This run uses the ASAP7 PDK with modified .lib files. The gates' delay, capacitance and power values were changed, so the results differ from those of the original ASAP7. The other PDK files (.lef, .gds, wire RC) are unchanged.

--- config.mk ---
export PLATFORM = asap7
export DESIGN_NAME = muldiv_unit
export DESIGN_NICKNAME = d
export VERILOG_FILES = /design/src/rtl/muldiv_pkg.sv /design/src/rtl/muldiv_div_core.sv /design/src/rtl/muldiv_unit.sv
export SDC_FILE = /design/constraint.sdc
export NUM_CORES = 2
export LEC_CHECK = 0
export BUFFER_PORTS_ARGS = -buffer_cell BUFx2_ASAP7_75t_R
export CORE_ASPECT_RATIO = 2
export CORE_MARGIN = 1.2
export CORE_UTILIZATION = 39
export CORNER = TC
export DETAILED_ROUTE_END_ITERATION = 12
export SKIP_CTS_REPAIR_TIMING = 1
export SLEW_MARGIN = 30
export SYNTH_ARGS = -nofsm -noshare
export SYNTH_HDL_FRONTEND = slang
export SYNTH_HIERARCHICAL = 1
export SYNTH_MINIMUM_KEEP_SIZE = 0
export SYNTH_SLANG_ARGS = --single-unit
export TC_NLDM_LIB_FILES = /design/modified/asap7sc7p5t_AO_RVT_TT_nldm_211120.lib /design/modified/asap7sc7p5t_INVBUF_RVT_TT_nldm_220122.lib /design/modified/asap7sc7p5t_OA_RVT_TT_nldm_211120.lib /design/modified/asap7sc7p5t_SIMPLE_RVT_TT_nldm_211120.lib /design/modified/asap7sc7p5t_SEQ_RVT_TT_nldm_220123.lib
--- constraint.sdc ---
# times in ps, capacitances in fF
create_clock -name clock_i -period 1140 [get_ports clock_i]
set_input_delay 0 -clock clock_i [delete_from_list [all_inputs] [get_ports clock_i]]
set_output_delay 0 -clock clock_i [all_outputs]
set_load 0.5 [all_outputs]
--- src/rtl/muldiv_pkg.sv ---
// Shared op codes, FSM state encoding and defaults for the multiply/divide unit.
package muldiv_pkg;

   localparam int WIDTH_DEF = 32;

   localparam logic [2:0] OP_MULT  = 3'd0;
   localparam logic [2:0] OP_MULTU = 3'd1;
   localparam logic [2:0] OP_DIV   = 3'd2;
   localparam logic [2:0] OP_DIVU  = 3'd3;
   localparam logic [2:0] OP_MADD  = 3'd4;
   localparam logic [2:0] OP_MADDU = 3'd5;
   localparam logic [2:0] OP_MSUB  = 3'd6;
   localparam logic [2:0] OP_MSUBU = 3'd7;

   typedef enum logic [2:0] {
      IDLE,
      MUL,
      DIV_PREP,
      DIV_ITER,
      DIV_FIX
   } state_t;

   function automatic logic is_div_op(input logic [2:0] op);
      return (op == OP_DIV) || (op == OP_DIVU);
   endfunction

endpackage

--- src/rtl/muldiv_div_core.sv ---
// Iterative restoring divider on unsigned magnitudes, one quotient bit per step.
module muldiv_div_core
   import muldiv_pkg::*;
#(
   parameter int WIDTH = WIDTH_DEF
) (
   input  logic             clock_i,
   input  logic             reset_i,
   input  logic             start,
   input  logic             step,
   input  logic [WIDTH-1:0] dividend,
   input  logic [WIDTH-1:0] divisor,
   output logic [WIDTH-1:0] quotient,
   output logic [WIDTH-1:0] remainder,
   output logic             last
);

   localparam int CW = $clog2(WIDTH);

   logic [CW-1:0]    cnt_q;
   logic [WIDTH-1:0] quo_q;
   logic [WIDTH-1:0] rem_q;
   logic [WIDTH-1:0] div_q;
   logic [WIDTH:0]   shifted;
   logic [WIDTH:0]   diff;

   // rem_q < div_q always holds, so a set top bit of diff means a borrow
   assign shifted = {rem_q, quo_q[WIDTH-1]};
   assign diff    = shifted - {1'b0, div_q};

   always_ff @(posedge clock_i or negedge reset_i) begin
      if (!reset_i) begin
         cnt_q <= '0;
         quo_q <= '0;
         rem_q <= '0;
         div_q <= '0;
      end else if (start) begin
         cnt_q <= CW'(WIDTH - 1);
         quo_q <= dividend;
         rem_q <= '0;
         div_q <= divisor;
      end else if (step) begin
         if (!diff[WIDTH]) begin
            rem_q <= diff[WIDTH-1:0];
            quo_q <= {quo_q[WIDTH-2:0], 1'b1};
         end else begin
            rem_q <= shifted[WIDTH-1:0];
            quo_q <= {quo_q[WIDTH-2:0], 1'b0};
         end
         if (cnt_q != '0) cnt_q <= cnt_q - CW'(1);
      end
   end

   assign quotient  = quo_q;
   assign remainder = rem_q;
   assign last      = (cnt_q == '0);

endmodule

--- src/rtl/muldiv_unit.sv ---
// Multi-cycle multiply/divide unit with start/busy/done handshake and flush.
// Define MULDIV_ACC_EN to make op codes 4-7 accumulate into the forwarded hilo_i.
//
// state    | meaning
// IDLE     | waiting for start; done_o pulses here after completion
// MUL      | multiply latency countdown
// DIV_PREP | zero-divisor check, load operand magnitudes into divider
// DIV_ITER | one restoring divide step per cycle
// DIV_FIX  | quotient/remainder sign fixup
module muldiv_unit
   import muldiv_pkg::*;
#(
   parameter int WIDTH      = WIDTH_DEF,
   parameter int MUL_CYCLES = 2
) (
   input  logic                 clock_i,
   input  logic                 reset_i,
   input  logic                 start_i,
   input  logic [2:0]           op_i,
   input  logic [WIDTH-1:0]     operand_a_i,
   input  logic [WIDTH-1:0]     operand_b_i,
   input  logic [2*WIDTH-1:0]   hilo_i,
   input  logic                 flush_i,
   output logic                 busy_o,
   output logic                 done_o,
   output logic [2*WIDTH-1:0]   result_o,
   output logic                 div_by_zero_o
);

   localparam int MCW = (MUL_CYCLES > 1) ? $clog2(MUL_CYCLES) : 1;

   state_t state_q, state_d;

   logic               signed_q;
   logic [WIDTH-1:0]   a_q, b_q;
   logic [MCW-1:0]     mul_cnt_q;

   logic               accept, load_ops, mul_dec;
   logic               div_start, div_step, div_last;
   logic               set_done, dbz_d;
   logic [2*WIDTH-1:0] result_d, result_q;
   logic               done_q, dbz_q;

   logic [2*WIDTH-1:0] ext_a, ext_b, product, mul_result;
   logic               a_neg, b_neg, q_neg, r_neg;
   logic [WIDTH-1:0]   mag_a, mag_b, quo, rem, quo_fix, rem_fix;

   assign accept = (state_q == IDLE) && start_i && !flush_i;

   always_ff @(posedge clock_i or negedge reset_i) begin
      if (!reset_i) begin
         signed_q  <= 1'b0;
         a_q       <= '0;
         b_q       <= '0;
         mul_cnt_q <= '0;
      end else if (load_ops) begin
         signed_q  <= ~op_i[0];
         a_q       <= operand_a_i;
         b_q       <= operand_b_i;
         mul_cnt_q <= MCW'(MUL_CYCLES - 1);
      end else if (mul_dec) begin
         mul_cnt_q <= mul_cnt_q - MCW'(1);
      end
   end

   // Operands are stable for the whole MUL state, so the multiplier is a
   // MUL_CYCLES-cycle path from the operand latches to result_q.
   assign ext_a   = {{WIDTH{signed_q & a_q[WIDTH-1]}}, a_q};
   assign ext_b   = {{WIDTH{signed_q & b_q[WIDTH-1]}}, b_q};
   assign product = ext_a * ext_b;

`ifdef MULDIV_ACC_EN
   logic               acc_q, sub_q;
   logic [2*WIDTH-1:0] hilo_q;

   always_ff @(posedge clock_i or negedge reset_i) begin
      if (!reset_i) begin
         acc_q  <= 1'b0;
         sub_q  <= 1'b0;
         hilo_q <= '0;
      end else if (load_ops) begin
         acc_q  <= op_i[2];
         sub_q  <= op_i[1];
         hilo_q <= hilo_i;
      end
   end

   always_comb begin
      mul_result = product;
      if (acc_q) mul_result = sub_q ? (hilo_q - product) : (hilo_q + product);
   end
`else
   logic unused_hilo;
   assign unused_hilo = ^hilo_i;
   assign mul_result  = product;
`endif

   assign a_neg   = signed_q & a_q[WIDTH-1];
   assign b_neg   = signed_q & b_q[WIDTH-1];
   assign mag_a   = a_neg ? -a_q : a_q;
   assign mag_b   = b_neg ? -b_q : b_q;
   assign q_neg   = a_neg ^ b_neg;
   assign r_neg   = a_neg;
   assign quo_fix = q_neg ? -quo : quo;
   assign rem_fix = r_neg ? -rem : rem;

   muldiv_div_core #(
      .WIDTH (WIDTH)
   ) u_div_core (
      .clock_i   (clock_i),
      .reset_i   (reset_i),
      .start     (div_start),
      .step      (div_step),
      .dividend  (mag_a),
      .divisor   (mag_b),
      .quotient  (quo),
      .remainder (rem),
      .last      (div_last)
   );

   always_ff @(posedge clock_i or negedge reset_i) begin
      if (!reset_i) state_q <= IDLE;
      else          state_q <= state_d;
   end

   always_comb begin
      state_d   = state_q;
      load_ops  = 1'b0;
      mul_dec   = 1'b0;
      div_start = 1'b0;
      div_step  = 1'b0;
      set_done  = 1'b0;
      dbz_d     = 1'b0;
      result_d  = '0;
      case (state_q)
         IDLE: begin
            if (accept) begin
               load_ops = 1'b1;
               state_d  = is_div_op(op_i) ? DIV_PREP : MUL;
            end
         end
         MUL: begin
            if (mul_cnt_q == '0) begin
               state_d  = IDLE;
               set_done = 1'b1;
               result_d = mul_result;
            end else begin
               mul_dec = 1'b1;
            end
         end
         DIV_PREP: begin
            if (b_q == '0) begin
               state_d  = IDLE;
               set_done = 1'b1;
               dbz_d    = 1'b1;
               result_d = {a_q, {WIDTH{1'b1}}};
            end else begin
               div_start = 1'b1;
               state_d   = DIV_ITER;
            end
         end
         DIV_ITER: begin
            div_step = 1'b1;
            if (div_last) state_d = DIV_FIX;
         end
         DIV_FIX: begin
            state_d  = IDLE;
            set_done = 1'b1;
            result_d = {rem_fix, quo_fix};
         end
         default: state_d = IDLE;
      endcase
      // Flush beats everything, including a same-cycle start or completion.
      if (flush_i) begin
         state_d   = IDLE;
         load_ops  = 1'b0;
         mul_dec   = 1'b0;
         div_start = 1'b0;
         div_step  = 1'b0;
         set_done  = 1'b0;
      end
   end

   always_ff @(posedge clock_i or negedge reset_i) begin
      if (!reset_i) begin
         done_q   <= 1'b0;
         dbz_q    <= 1'b0;
         result_q <= '0;
      end else begin
         done_q <= set_done;
         dbz_q  <= set_done & dbz_d;
         if (set_done) result_q <= result_d;
      end
   end

   assign busy_o        = (state_q != IDLE);
   assign done_o        = done_q;
   assign result_o      = result_q;
   assign div_by_zero_o = dbz_q;

endmodule

--- asap7_excerpts/config.mk ---
# Excerpt of asap7/config.mk
# The design's config.mk overrides what is set with ?=.
export DONT_USE_CELLS          = *x1p*_ASAP7* *xp*_ASAP7*
export DONT_USE_CELLS          += SDF* ICG*
export IO_PLACER_H             ?= M4
export IO_PLACER_V             ?= M5
export PLACE_DENSITY ?= 0.60
export MIN_ROUTING_LAYER       ?= M2
export MIN_CLK_ROUTING_LAYER   ?= M4
export MAX_ROUTING_LAYER       ?= M7
--- asap7_excerpts/tech.lef ---
# Excerpt of asap7/lef/asap7_tech_1x_201209.lef
LAYER M2
  TYPE ROUTING ;
  DIRECTION HORIZONTAL ;
  WIDTH 0.018 ;
  PITCH 0.045 0.036 ;
END M2
LAYER M3
  TYPE ROUTING ;
  DIRECTION VERTICAL ;
  PITCH 0.036 ;
  WIDTH 0.018 ;
END M3
LAYER M4
  TYPE ROUTING ;
  DIRECTION HORIZONTAL ;
  PITCH 0.048 ;
  WIDTH 0.024 ;
END M4
LAYER M5
  TYPE ROUTING ;
  DIRECTION VERTICAL ;
  PITCH 0.048 ;
  WIDTH 0.024 ;
END M5
LAYER M6
  TYPE ROUTING ;
  DIRECTION HORIZONTAL ;
  PITCH 0.064 ;
  WIDTH 0.032 ;
END M6
LAYER M7
  TYPE ROUTING ;
  DIRECTION VERTICAL ;
  PITCH 0.064 ;
  WIDTH 0.032 ;
  TYPE ROUTING ;
  DIRECTION VERTICAL ;
END M7
# Excerpt of asap7/lef/asap7sc7p5t_28_R_1x_220121a.lef
SITE asap7sc7p5t
  CLASS CORE ;
  SIZE 0.054 BY 0.270 ;
END asap7sc7p5t
--- asap7_excerpts/setRC.tcl ---
# Excerpt of asap7/setRC.tcl
# Resistance in kohm and capacitance in fF, per um of wire. Final timing uses extracted values instead.
set_layer_rc -layer M2 -resistance 4.62311E-02 -capacitance 1.84542E-01
set_layer_rc -layer M3 -resistance 3.63251E-02 -capacitance 1.53955E-01
set_layer_rc -layer M4 -resistance 2.03083E-02 -capacitance 1.89434E-01
set_layer_rc -layer M5 -resistance 1.93005E-02 -capacitance 1.71593E-01
set_layer_rc -layer M6 -resistance 1.18619E-02 -capacitance 1.76146E-01
set_layer_rc -layer M7 -resistance 1.25311E-02 -capacitance 1.47030E-01
set_wire_rc -signal -resistance 3.23151E-02 -capacitance 1.73323E-01
set_wire_rc -clock -resistance 5.13971E-02 -capacitance 1.44549E-01
--- asap7_excerpts/modified/cells.lib ---
/* modified .lib (not the original values) */
/* Excerpt of the modified library that the flow read. Cells: for some kinds of gate, the type with
   the most total area after synthesis. Some cells of the worst setup path after layout are
   included. Some of that path's arcs have their delay table, with only the index points near the
   path's slews and loads. Where several tables fit an arc's edges, the slowest sets its delay;
   tables that set no delay on this path are left out. The other tables are samples, cut to their
   first index points. All files have the units and conditions of the first. Other cells, attributes
   and tables are omitted. */
/* /design/modified/asap7sc7p5t_AO_RVT_TT_nldm_211120.lib (modified) */
library (asap7sc7p5t_AO_RVT_TT_nldm_211120) {
  delay_model : table_lookup;
  capacitive_load_unit (1,ff);
  leakage_power_unit : "1pW";
  time_unit : "1ps";
  voltage_unit : "1V";
  input_threshold_pct_fall : 50;
  input_threshold_pct_rise : 50;
  nom_voltage : 0.7;
  output_threshold_pct_fall : 50;
  output_threshold_pct_rise : 50;
  slew_lower_threshold_pct_fall : 10;
  slew_lower_threshold_pct_rise : 10;
  slew_upper_threshold_pct_fall : 90;
  slew_upper_threshold_pct_rise : 90;
  lu_table_template (delay_template_7x7_x1) {
    variable_1 : input_net_transition;
    variable_2 : total_output_net_capacitance;
  }
  cell (AO21x1_ASAP7_75t_R) {
    area : 0.08748;
    leakage_power () {
      value : 212.333;
    }
    pin (Y) {
      direction : output;
      function : "(A1 * A2) + (B)";
    }
    pin (A1) {
      direction : input;
      capacitance : 0.461501;
    }
    pin (A2) {
      direction : input;
      capacitance : 0.473117;
    }
    pin (B) {
      direction : input;
      capacitance : 0.473712;
    }
  }
  cell (AO32x1_ASAP7_75t_R) {
    area : 0.11664;
    pin (Y) {
      direction : output;
      function : "(A1 * A2 * A3) + (B1 * B2)";
      timing () {
        related_pin : "A3";
        timing_sense : positive_unate;
        timing_type : combinational;
        when : "(A1 * A2 * B1 * !B2)";
        cell_rise (delay_template_7x7_x1) {
          index_1 ("5, 10");
          index_2 ("0.72, 1.44");
          values ( \
            "17.0341, 19.8202", \
            "17.7863, 20.5707" \
          );
        }
      }
    }
    pin (A1) {
      direction : input;
      capacitance : 0.416991;
    }
    pin (A2) {
      direction : input;
      capacitance : 0.346004;
    }
    pin (A3) {
      direction : input;
      capacitance : 0.386221;
    }
    pin (B1) {
      direction : input;
      capacitance : 0.367732;
    }
    pin (B2) {
      direction : input;
      capacitance : 0.33294;
    }
  }
}
/* /design/modified/asap7sc7p5t_INVBUF_RVT_TT_nldm_220122.lib (modified) */
library (asap7sc7p5t_INVBUF_RVT_TT_nldm_211120) {
  lu_table_template (delay_template_7x7_x1) {
    variable_1 : input_net_transition;
    variable_2 : total_output_net_capacitance;
  }
  cell (BUFx2_ASAP7_75t_R) {
    area : 0.0729;
    leakage_power () {
      value : 278.309;
    }
    pin (Y) {
      direction : output;
      function : "A";
    }
    pin (A) {
      direction : input;
      capacitance : 0.539622;
    }
  }
  cell (BUFx6f_ASAP7_75t_R) {
    area : 0.1458;
    pin (Y) {
      direction : output;
      function : "A";
      timing () {
        related_pin : "A";
        timing_sense : positive_unate;
        timing_type : combinational;
        cell_fall (delay_template_7x7_x1) {
          index_1 ("80, 160");
          index_2 ("11.52, 23.04");
          values ( \
            "48.5009, 56.4768", \
            "62.2114, 70.5486" \
          );
        }
      }
    }
    pin (A) {
      direction : input;
      capacitance : 1.2149;
    }
  }
  cell (INVx1_ASAP7_75t_R) {
    area : 0.04374;
    leakage_power () {
      value : 102.318;
    }
    pin (Y) {
      direction : output;
      function : "!A";
      timing () {
        related_pin : "A";
        timing_sense : negative_unate;
        timing_type : combinational;
        cell_rise (delay_template_7x7_x1) {
          index_1 ("5, 10, 20, 40");
          index_2 ("0.72, 1.44, 2.88");
          values ( \
            "4.835, 6.88887, 10.9028", \
            "6.08955, 8.13113, 12.119", \
            "8.11524, 10.688, 14.8152", \
            "10.9829, 14.489, 19.7653" \
          );
        }
      }
    }
    pin (A) {
      direction : input;
      capacitance : 0.60133;
    }
  }
}
/* /design/modified/asap7sc7p5t_OA_RVT_TT_nldm_211120.lib (modified) */
library (asap7sc7p5t_OA_RVT_TT_nldm_211120) {
  lu_table_template (delay_template_7x7_x1) {
    variable_1 : input_net_transition;
    variable_2 : total_output_net_capacitance;
  }
  cell (OA21x2_ASAP7_75t_R) {
    area : 0.10206;
    leakage_power () {
      value : 238.281;
    }
    pin (Y) {
      direction : output;
      function : "(A1 * B) + (A2 * B)";
      timing () {
        related_pin : "A1";
        timing_sense : positive_unate;
        timing_type : combinational;
        cell_fall (delay_template_7x7_x1) {
          index_1 ("40, 80");
          index_2 ("2.88, 5.76");
          values ( \
            "31.4473, 36.5416", \
            "37.6813, 42.9475" \
          );
        }
      }
    }
    pin (A1) {
      direction : input;
      capacitance : 0.660074;
    }
    pin (A2) {
      direction : input;
      capacitance : 0.69602;
    }
    pin (B) {
      direction : input;
      capacitance : 0.681458;
    }
  }
}
/* /design/modified/asap7sc7p5t_SIMPLE_RVT_TT_nldm_211120.lib (modified) */
library (asap7sc7p5t_SIMPLE_RVT_TT_nldm_211120) {
  lu_table_template (delay_template_7x7_x1) {
    variable_1 : input_net_transition;
    variable_2 : total_output_net_capacitance;
  }
  power_lut_template (power_template_7x7_x1) {
    variable_1 : input_transition_time;
    variable_2 : total_output_net_capacitance;
  }
  cell (AND2x2_ASAP7_75t_R) {
    area : 0.08748;
    leakage_power () {
      value : 217.19;
    }
    pin (Y) {
      direction : output;
      function : "(A * B)";
      timing () {
        related_pin : "B";
        timing_sense : positive_unate;
        timing_type : combinational;
        cell_rise (delay_template_7x7_x1) {
          index_1 ("5, 10, 20");
          index_2 ("1.44, 2.88");
          values ( \
            "20.9384, 24.8397", \
            "22.7254, 26.6192", \
            "26.0173, 29.8824" \
          );
        }
      }
    }
    pin (A) {
      direction : input;
      capacitance : 0.410827;
    }
    pin (B) {
      direction : input;
      capacitance : 0.447374;
    }
  }
  cell (FAx1_ASAP7_75t_R) {
    area : 0.20412;
    leakage_power () {
      value : 375.575;
    }
    pin (CON) {
      direction : output;
      function : "(!A * !B) + (!A * !CI) + (!B * !CI)";
      timing () {
        related_pin : "A";
        timing_sense : negative_unate;
        timing_type : combinational;
        when : "(B * !CI)";
        cell_rise (delay_template_7x7_x1) {
          index_1 ("40, 80");
          index_2 ("1.44, 2.88");
          values ( \
            "34.3896, 45.5893", \
            "42.9517, 55.5458" \
          );
        }
      }
      internal_power () {
        related_pin : "CI";
        when : "(!A * B)";
        rise_power (power_template_7x7_x1) {
          index_1 ("5, 10");
          index_2 ("0.72, 1.44, 2.88");
          values ( \
            "0.206446, 0.207247, 0.208007", \
            "0.204986, 0.205691, 0.206625" \
          );
        }
      }
    }
    pin (SN) {
      direction : output;
      function : "(A * B * !CI) + (A * !B * CI) + (!A * B * CI) + (!A * !B * !CI)";
    }
    pin (A) {
      direction : input;
      capacitance : 1.66253;
    }
    pin (B) {
      direction : input;
      capacitance : 1.81701;
    }
    pin (CI) {
      direction : input;
      capacitance : 1.35996;
    }
  }
  cell (NAND2x1_ASAP7_75t_R) {
    area : 0.08748;
    leakage_power () {
      value : 90.3231;
    }
    pin (Y) {
      direction : output;
      function : "(!A) + (!B)";
      timing () {
        related_pin : "B";
        timing_sense : negative_unate;
        timing_type : combinational;
        cell_fall (delay_template_7x7_x1) {
          index_1 ("20, 40, 80");
          index_2 ("1.44, 2.88, 5.76, 11.52");
          values ( \
            "13.5021, 18.2781, 26.7652, 43.6498", \
            "17.4062, 23.8621, 33.7373, 50.815", \
            "22.0295, 30.921, 44.3426, 64.6923" \
          );
        }
      }
    }
    pin (A) {
      direction : input;
      capacitance : 0.782245;
    }
    pin (B) {
      direction : input;
      capacitance : 0.782361;
    }
  }
  cell (NOR2x1_ASAP7_75t_R) {
    area : 0.08748;
    leakage_power () {
      value : 96.0135;
    }
    pin (Y) {
      direction : output;
      function : "(!A * !B)";
      timing () {
        related_pin : "A";
        timing_sense : negative_unate;
        timing_type : combinational;
        cell_rise (delay_template_7x7_x1) {
          index_1 ("5, 10, 20");
          index_2 ("0.72, 1.44");
          values ( \
            "9.97086, 12.985", \
            "11.5862, 14.6242", \
            "14.151, 17.5314" \
          );
        }
      }
      internal_power () {
        related_pin : "B";
        rise_power (power_template_7x7_x1) {
          index_1 ("5, 10");
          index_2 ("0.72, 1.44");
          values ( \
            "0.191588, 0.195343", \
            "0.185514, 0.191292" \
          );
        }
      }
    }
    pin (A) {
      direction : input;
      capacitance : 0.981333;
    }
    pin (B) {
      direction : input;
      capacitance : 0.996836;
    }
  }
  cell (OR2x2_ASAP7_75t_R) {
    area : 0.08748;
    leakage_power () {
      value : 265.829;
    }
    pin (Y) {
      direction : output;
      function : "(A) + (B)";
    }
    pin (A) {
      direction : input;
      capacitance : 0.395239;
    }
    pin (B) {
      direction : input;
      capacitance : 0.406196;
    }
  }
  cell (OR4x1_ASAP7_75t_R) {
    area : 0.10206;
    pin (Y) {
      direction : output;
      function : "(A) + (B) + (C) + (D)";
      timing () {
        related_pin : "C";
        timing_sense : positive_unate;
        timing_type : combinational;
        cell_fall (delay_template_7x7_x1) {
          index_1 ("20, 40");
          index_2 ("0.72, 1.44");
          values ( \
            "51.1472, 56.4998", \
            "56.2016, 61.537" \
          );
        }
      }
    }
    pin (A) {
      direction : input;
      capacitance : 0.465016;
    }
    pin (B) {
      direction : input;
      capacitance : 0.430447;
    }
    pin (C) {
      direction : input;
      capacitance : 0.427266;
    }
    pin (D) {
      direction : input;
      capacitance : 0.442441;
    }
  }
  cell (TIEHIx1_ASAP7_75t_R) {
    area : 0.04374;
    leakage_power () {
      value : 0.982053;
    }
    pin (H) {
      direction : output;
      function : "1";
    }
  }
  cell (XNOR2x2_ASAP7_75t_R) {
    area : 0.16038;
    leakage_power () {
      value : 404.478;
    }
    pin (Y) {
      direction : output;
      function : "(A * B) + (!A * !B)";
    }
    pin (A) {
      direction : input;
      capacitance : 0.953202;
    }
    pin (B) {
      direction : input;
      capacitance : 0.921541;
    }
  }
  cell (XOR2x2_ASAP7_75t_R) {
    area : 0.16038;
    pin (Y) {
      direction : output;
      function : "(A * !B) + (!A * B)";
      timing () {
        related_pin : "A";
        timing_sense : negative_unate;
        timing_type : combinational;
        when : "B";
        cell_rise (delay_template_7x7_x1) {
          index_1 ("20, 40");
          index_2 ("1.44, 2.88");
          values ( \
            "38.5363, 42.4511", \
            "43.9249, 47.8789" \
          );
        }
      }
    }
    pin (A) {
      direction : input;
      capacitance : 0.90242;
    }
    pin (B) {
      direction : input;
      capacitance : 0.95259;
    }
  }
}
/* /design/modified/asap7sc7p5t_SEQ_RVT_TT_nldm_220123.lib (modified) */
library (asap7sc7p5t_SEQ_RVT_TT_nldm_220123) {
  lu_table_template (delay_template_7x7) {
    variable_1 : input_net_transition;
    variable_2 : total_output_net_capacitance;
  }
  power_lut_template (passive_power_template_7x1) {
    variable_1 : input_transition_time;
  }
  cell (DFFASRHQNx1_ASAP7_75t_R) {
    area : 0.37908;
    leakage_power () {
      value : 340.495;
    }
    pin (QN) {
      direction : output;
      function : "IQN";
      timing () {
        related_pin : "CLK";
        timing_sense : non_unate;
        timing_type : rising_edge;
        cell_fall (delay_template_7x7) {
          index_1 ("5, 10, 20");
          index_2 ("11.52, 23.04");
          values ( \
            "94.0792, 129.754", \
            "95.6745, 131.346", \
            "98.7703, 134.442" \
          );
        }
      }
    }
    pin (CLK) {
      direction : input;
      capacitance : 0.453641;
      internal_power () {
        when : "(!D * !RESETN * !SETN * !QN)";
        rise_power (passive_power_template_7x1) {
          index_1 ("5, 10, 20");
          values ( \
            "0.288375, 0.285237, 0.279966" \
          );
        }
      }
    }
    pin (D) {
      direction : input;
      capacitance : 0.550445;
    }
    pin (RESETN) {
      direction : input;
      capacitance : 0.724994;
    }
    pin (SETN) {
      direction : input;
      capacitance : 1.05786;
    }
    ff (IQN,IQNN) {
      clear : "!SETN";
      clocked_on : "CLK";
      next_state : "!D";
      preset : "!RESETN";
    }
  }
}
# results with the modified .lib
# Cells and area after synthesis, for the excerpt's cell types
# cell n total_area_um2
set synth_cell_usage {}
lappend synth_cell_usage {FAx1 1030 210.244}
lappend synth_cell_usage {NOR2x1 1122 98.153}
lappend synth_cell_usage {DFFASRHQNx1 236 89.463}
lappend synth_cell_usage {INVx1 1972 86.255}
lappend synth_cell_usage {XNOR2x2 342 54.850}
lappend synth_cell_usage {XOR2x2 225 36.086}
lappend synth_cell_usage {BUFx2 492 35.867}
lappend synth_cell_usage {OR2x2 234 20.470}
lappend synth_cell_usage {AO21x1 229 20.033}
lappend synth_cell_usage {OA21x2 168 17.146}
lappend synth_cell_usage {NAND2x1 172 15.047}
lappend synth_cell_usage {AND2x2 163 14.259}
lappend synth_cell_usage {AO32x1 24 2.799}
lappend synth_cell_usage {OR4x1 21 2.143}
lappend synth_cell_usage {BUFx6f 1 0.146}
lappend synth_cell_usage {TIEHIx1 2 0.087}
lappend synth_cell_usage {{other types (31)} 833 97.249}
lappend synth_cell_usage {total 7266 800.296}

# Worst setup path after layout, arc by arc
# Loads are pin plus wire capacitance. Wire resistance can move a delay away from a plain table lookup.
dict set report layout_path_start {
  path_type {reg-to-reg}
  launch_clk_at_ps 89.0
}
# cell pins edge_in_out input_wire_delay_ps input_slew_ps fanout output_load_fF arc_delay_ps out_arrival_ps
set layout_path_arcs {}
lappend layout_path_arcs {DFFASRHQNx1 CLK->QN rise->fall 0.0 16.9 15 17.42 113.5 202.5}
lappend layout_path_arcs {BUFx6f A->Y fall->fall 6.2 130.4 11 11.79 56.8 265.5}
lappend layout_path_arcs {BUFx3 A->Y fall->fall 2.3 26.8 10 8.92 38.4 306.2}
lappend layout_path_arcs {XOR2x2 A->Y fall->rise 0.9 30.0 1 0.49 38.6 345.7}
lappend layout_path_arcs {AND2x2 B->Y rise->rise 0.0 9.5 1 1.04 21.4 367.2}
lappend layout_path_arcs {XNOR2x2 B->Y rise->fall 0.0 12.1 1 0.93 36.3 403.5}
lappend layout_path_arcs {NAND2x1 B->Y fall->rise 0.1 12.1 1 1.92 16.3 419.9}
lappend layout_path_arcs {FAx1 A->SN rise->fall 0.2 44.3 1 1.99 70.6 490.6}
lappend layout_path_arcs {FAx1 A->CON fall->rise 0.3 62.1 2 2.04 44.1 535.0}
lappend layout_path_arcs {FAx1 CON->SN rise->fall 0.0 59.0 1 0.70 20.3 555.3}
lappend layout_path_arcs {INVx1 A->Y fall->rise 0.1 32.4 1 1.76 14.1 569.4}
lappend layout_path_arcs {FAx1 A->SN rise->rise 0.1 16.7 1 0.80 38.6 608.1}
lappend layout_path_arcs {{[7 not listed]} -- -- -- -- -- -- -- --}
lappend layout_path_arcs {INVx1 A->Y fall->rise 0.0 24.9 1 1.71 12.4 805.5}
lappend layout_path_arcs {FAx1 A->SN rise->fall 0.1 15.0 3 2.82 78.1 883.7}
lappend layout_path_arcs {XOR2x2 B->Y fall->rise 0.3 84.1 4 3.28 59.5 943.5}
lappend layout_path_arcs {NAND2x1 B->Y rise->fall 0.1 22.9 4 3.12 19.7 963.3}
lappend layout_path_arcs {OR4x1 C->Y fall->fall 0.1 26.1 1 0.68 52.4 1015.8}
lappend layout_path_arcs {INVx1 A->Y fall->rise 0.0 17.9 2 1.45 10.1 1025.9}
lappend layout_path_arcs {AO21x1 A2->Y rise->rise 0.1 12.2 1 2.19 18.6 1044.7}
lappend layout_path_arcs {OAI21x1 A1->Y rise->fall 0.4 17.8 3 6.23 22.3 1067.3}
lappend layout_path_arcs {OA21x2 A1->Y fall->fall 2.4 41.4 3 3.62 32.5 1102.3}
lappend layout_path_arcs {OA21x2 A2->Y fall->fall 1.1 18.2 1 1.02 23.5 1126.9}
lappend layout_path_arcs {XNOR2x2 A->Y fall->rise 0.1 8.6 1 0.56 29.0 1155.9}
lappend layout_path_arcs {AO32x1 A3->Y rise->rise 0.0 9.1 1 0.60 17.2 1173.2}
dict set report layout_capture {
  arrival_time_ps 1173.2
  required_time_ps 1213.2
  slack_ps 40.0
}

# results with the modified .lib
==> reports/metrics.csv <==
metric;value;unit
number of diodes;0;
post-synthesis compound-gate area fraction;10.6;%
Std-Cell Core Area;0.00204;mm²
Slew Viols, Final;0;
unrepaired setup endpoints after global routing;false;
detailed router's first-iteration violation count;1263;
worst r2r src;b_q[3];
worst skew pair latency;95;ps
clk root buf;BUFx16f;
CTS Buf Count;15;
WS Path Type;flop to flop;
I/O Buffers;137;
Most used DFF post-synth;DFFASRHQNx1;
post-synthesis cell area;800;µm²
DIE AREA;0.00229;mm²
most used cell, CP;FAx1;
Final Hold Fails;0;
CTS tree;built;
Worst Max-Slew Pin Slew;227;ps
iteration count of the initial detailed-routing pass;4;
DRC viols;0;
final clock period utilization by the worst path;96.5;%
Via density;6.95;
total negative slack;0;ps
Util after Layout;42.3;%
design area;861;µm²
Fill cells;10600;
Crit path largest cell delay;113;ps
Cells after Synth;7266;
Arrival @ worst endpoint;1173;ps
I/O pins;202;
DIE WIDTH;34.4;µm
placed cell area;832;µm²
most common cell after layout, fill and taps aside;INVx1;
Crit Path Max Fanout;15;
main combinational cell family by area after synthesis;adder cells;
multi-input logic area;587;µm²
grt total ovfl;0;
Simple-Gate Fraction of Synth Area;22.7;%
Fin Clk Skew;10.8;ps
Worst R2R Path Depth;28;
HPWL after detailed placement;18200;µm
global router's overall resource usage;11.2;%
gpl congestion;0.667;
maximum clock path buffer count;3;
Sequential Area;89.5;µm²
Post-Place Setup Slack;36.3;ps
Startpoint Class;flop;
drt wl/cell;2.57;µm
WP buf/inv;8;
final count of negative-setup-slack endpoints;0;
Top delay family on crit path;adder cells;
CTS HTree Levels;1;
Synth Area per Inst;0.110;µm²
R2R Setup Slk;40;ps
FP Rows;236;
die height;66.5;µm
largest net degree at the start of global routing;90;
Max Freq;909;MHz
Post-layout nets;8900;
Yosys reg bits;236;
Yosys warning count;33;
clk slew on worst S/H paths;18;ps
adder-cell share of the synthesized area;28.3;%
class of the worst hold path;input port to asynchronous set/reset pin;
final worst slack;40.0;ps
normalized max-slew margin;28.9;%
final WL;21500;µm
ys async rst share;100;%
vias in the first global route;55500;
via count;58000;
Layout area overhead;7.64;%
max cap viols;0;
Num Clock Sinks;236;
data required time of the worst path;1213;ps
register area share after synthesis;11.2;%
first-pass GRT wire length;32100;µm
Final Critical Period;1100;ps
Worst path slowest cell;DFFASRHQNx1;
Netlist cell types;47;
commonest cells after routing, fill and taps aside;INVx1 (1,972), NOR2x1 (1,122), FAx1 (1,030), BUFx2 (424), XNOR2x2 (342);
xor/xnor cell area share of the yosys netlist;11.6;%
outcome;complete, no violations;
initial core utilization;39.3;%
post-route ant nets;0;
share of layout cells above drive strength 1;28.3;%
R2R Path End;result_o[62];
CP endpoint kind;flop;
==> through the flow <==
step / cells / hold slack (ps)
2_1_floorplan: 7500 / -19.5
3_3_place_gp: 8012 / 15.8
3_5_place_dp: 8017 / 15.3
6_report: 8334 / 1.17
5_1_grt: 8334 / -0.869
4_1_cts: 8042 / -101
==> registers in the layout, indices dropped and copies added (netlist names) <==
register,cells
result_o,64
a_q,32
b_q,32
u_div_core/div_q,32
u_div_core/quotient,32
u_div_core/remainder,32
u_div_core/cnt_q,5
state_q,3
div_by_zero_o,1
done_o,1
mul_cnt_q,1
signed_q,1
==> layer usage <==
| metal | vias to the layer above | GRT usage (%) | routed length (µm) |
|---|---|---|---|
| M7 | - | 0.144 | 31 |
| M6 | 8 | 0.00270 | 1 |
| M5 | 8 | 2.41 | 697 |
| M4 | 349 | 1.81 | 1790 |
| M3 | 3405 | 28.0 | 12800 |
| M2 | 34600 | 21.2 | 6090 |
| M1 | 19600 | - | - |
==> tightest hold or removal path, cell delays in order <==
cell and delay [ps]:
BUFx2 15, BUFx2 18, BUFx2 19, BUFx8 27, BUFx8 40
==> area by class of cell <==
type	count	share of cell area [%]
tie	236	1.20
inverter	1985	10.1
timing repair buffer	720	7.31
clock inverter	6	0.125
multi-input combinational	4541	68.1
sequential	236	10.4
tap	591	2.00
clock buffer	19	0.790
==> kinds of logic (layout without fill, tap and decap cells) <==
logic type	Yosys count	in the layout
and+or+nand+nor	2049	2049
other	2	236
xor gates and xnor gates	580	580
AOI/OAI and AO/OA	759	759
DFF	236	236
buffers and inverters	2487	2730
adders and majority gates	1153	1153
==> worst max path at each step <==
stage                     startpoint           end  slack [ps]  cells past startpoint
after detailed placement      a_q[7]  result_o[51]          36                     24
after CTS                     a_q[7]  result_o[51]          39                     24
after floorplan               a_q[1]  result_o[51]          26                     30
after global placement        a_q[7]  result_o[51]          45                     24
after global routing          a_q[9]  result_o[51]           9                     28
final                         b_q[3]  result_o[62]          40                     28
==> synthesized netlist by cell type (24+ instances only) <==
library cell  count  area (µm²)
DFFASRHQNx1     236        89.5
OA22x2           36        5.25
BUFx2           492        35.9
AO32x1           24        2.80
FAx1           1030         210
XOR2x2          225        36.1
AO22x1           24        3.15
XNOR2x2         342        54.8
AND2x2          163        14.3
AO221x1          25        3.65
AOI21x1          48        5.60
NAND2x1         172        15.0
INVx1          1972        86.3
AND4x1           45        4.59
NOR2x1         1122        98.2
AND3x1          100        8.75
OA21x2          168        17.1
OR2x2           234        20.5
MAJx2           123        16.1
AO21x1          229        20.0
OAI21x1          50        5.83
OA211x2          97        11.3
OR3x1           142        12.4
Power is left out: the tool's default activity adds up to more than one toggle a clock period on the data nets, which glitch-free logic cannot reach.
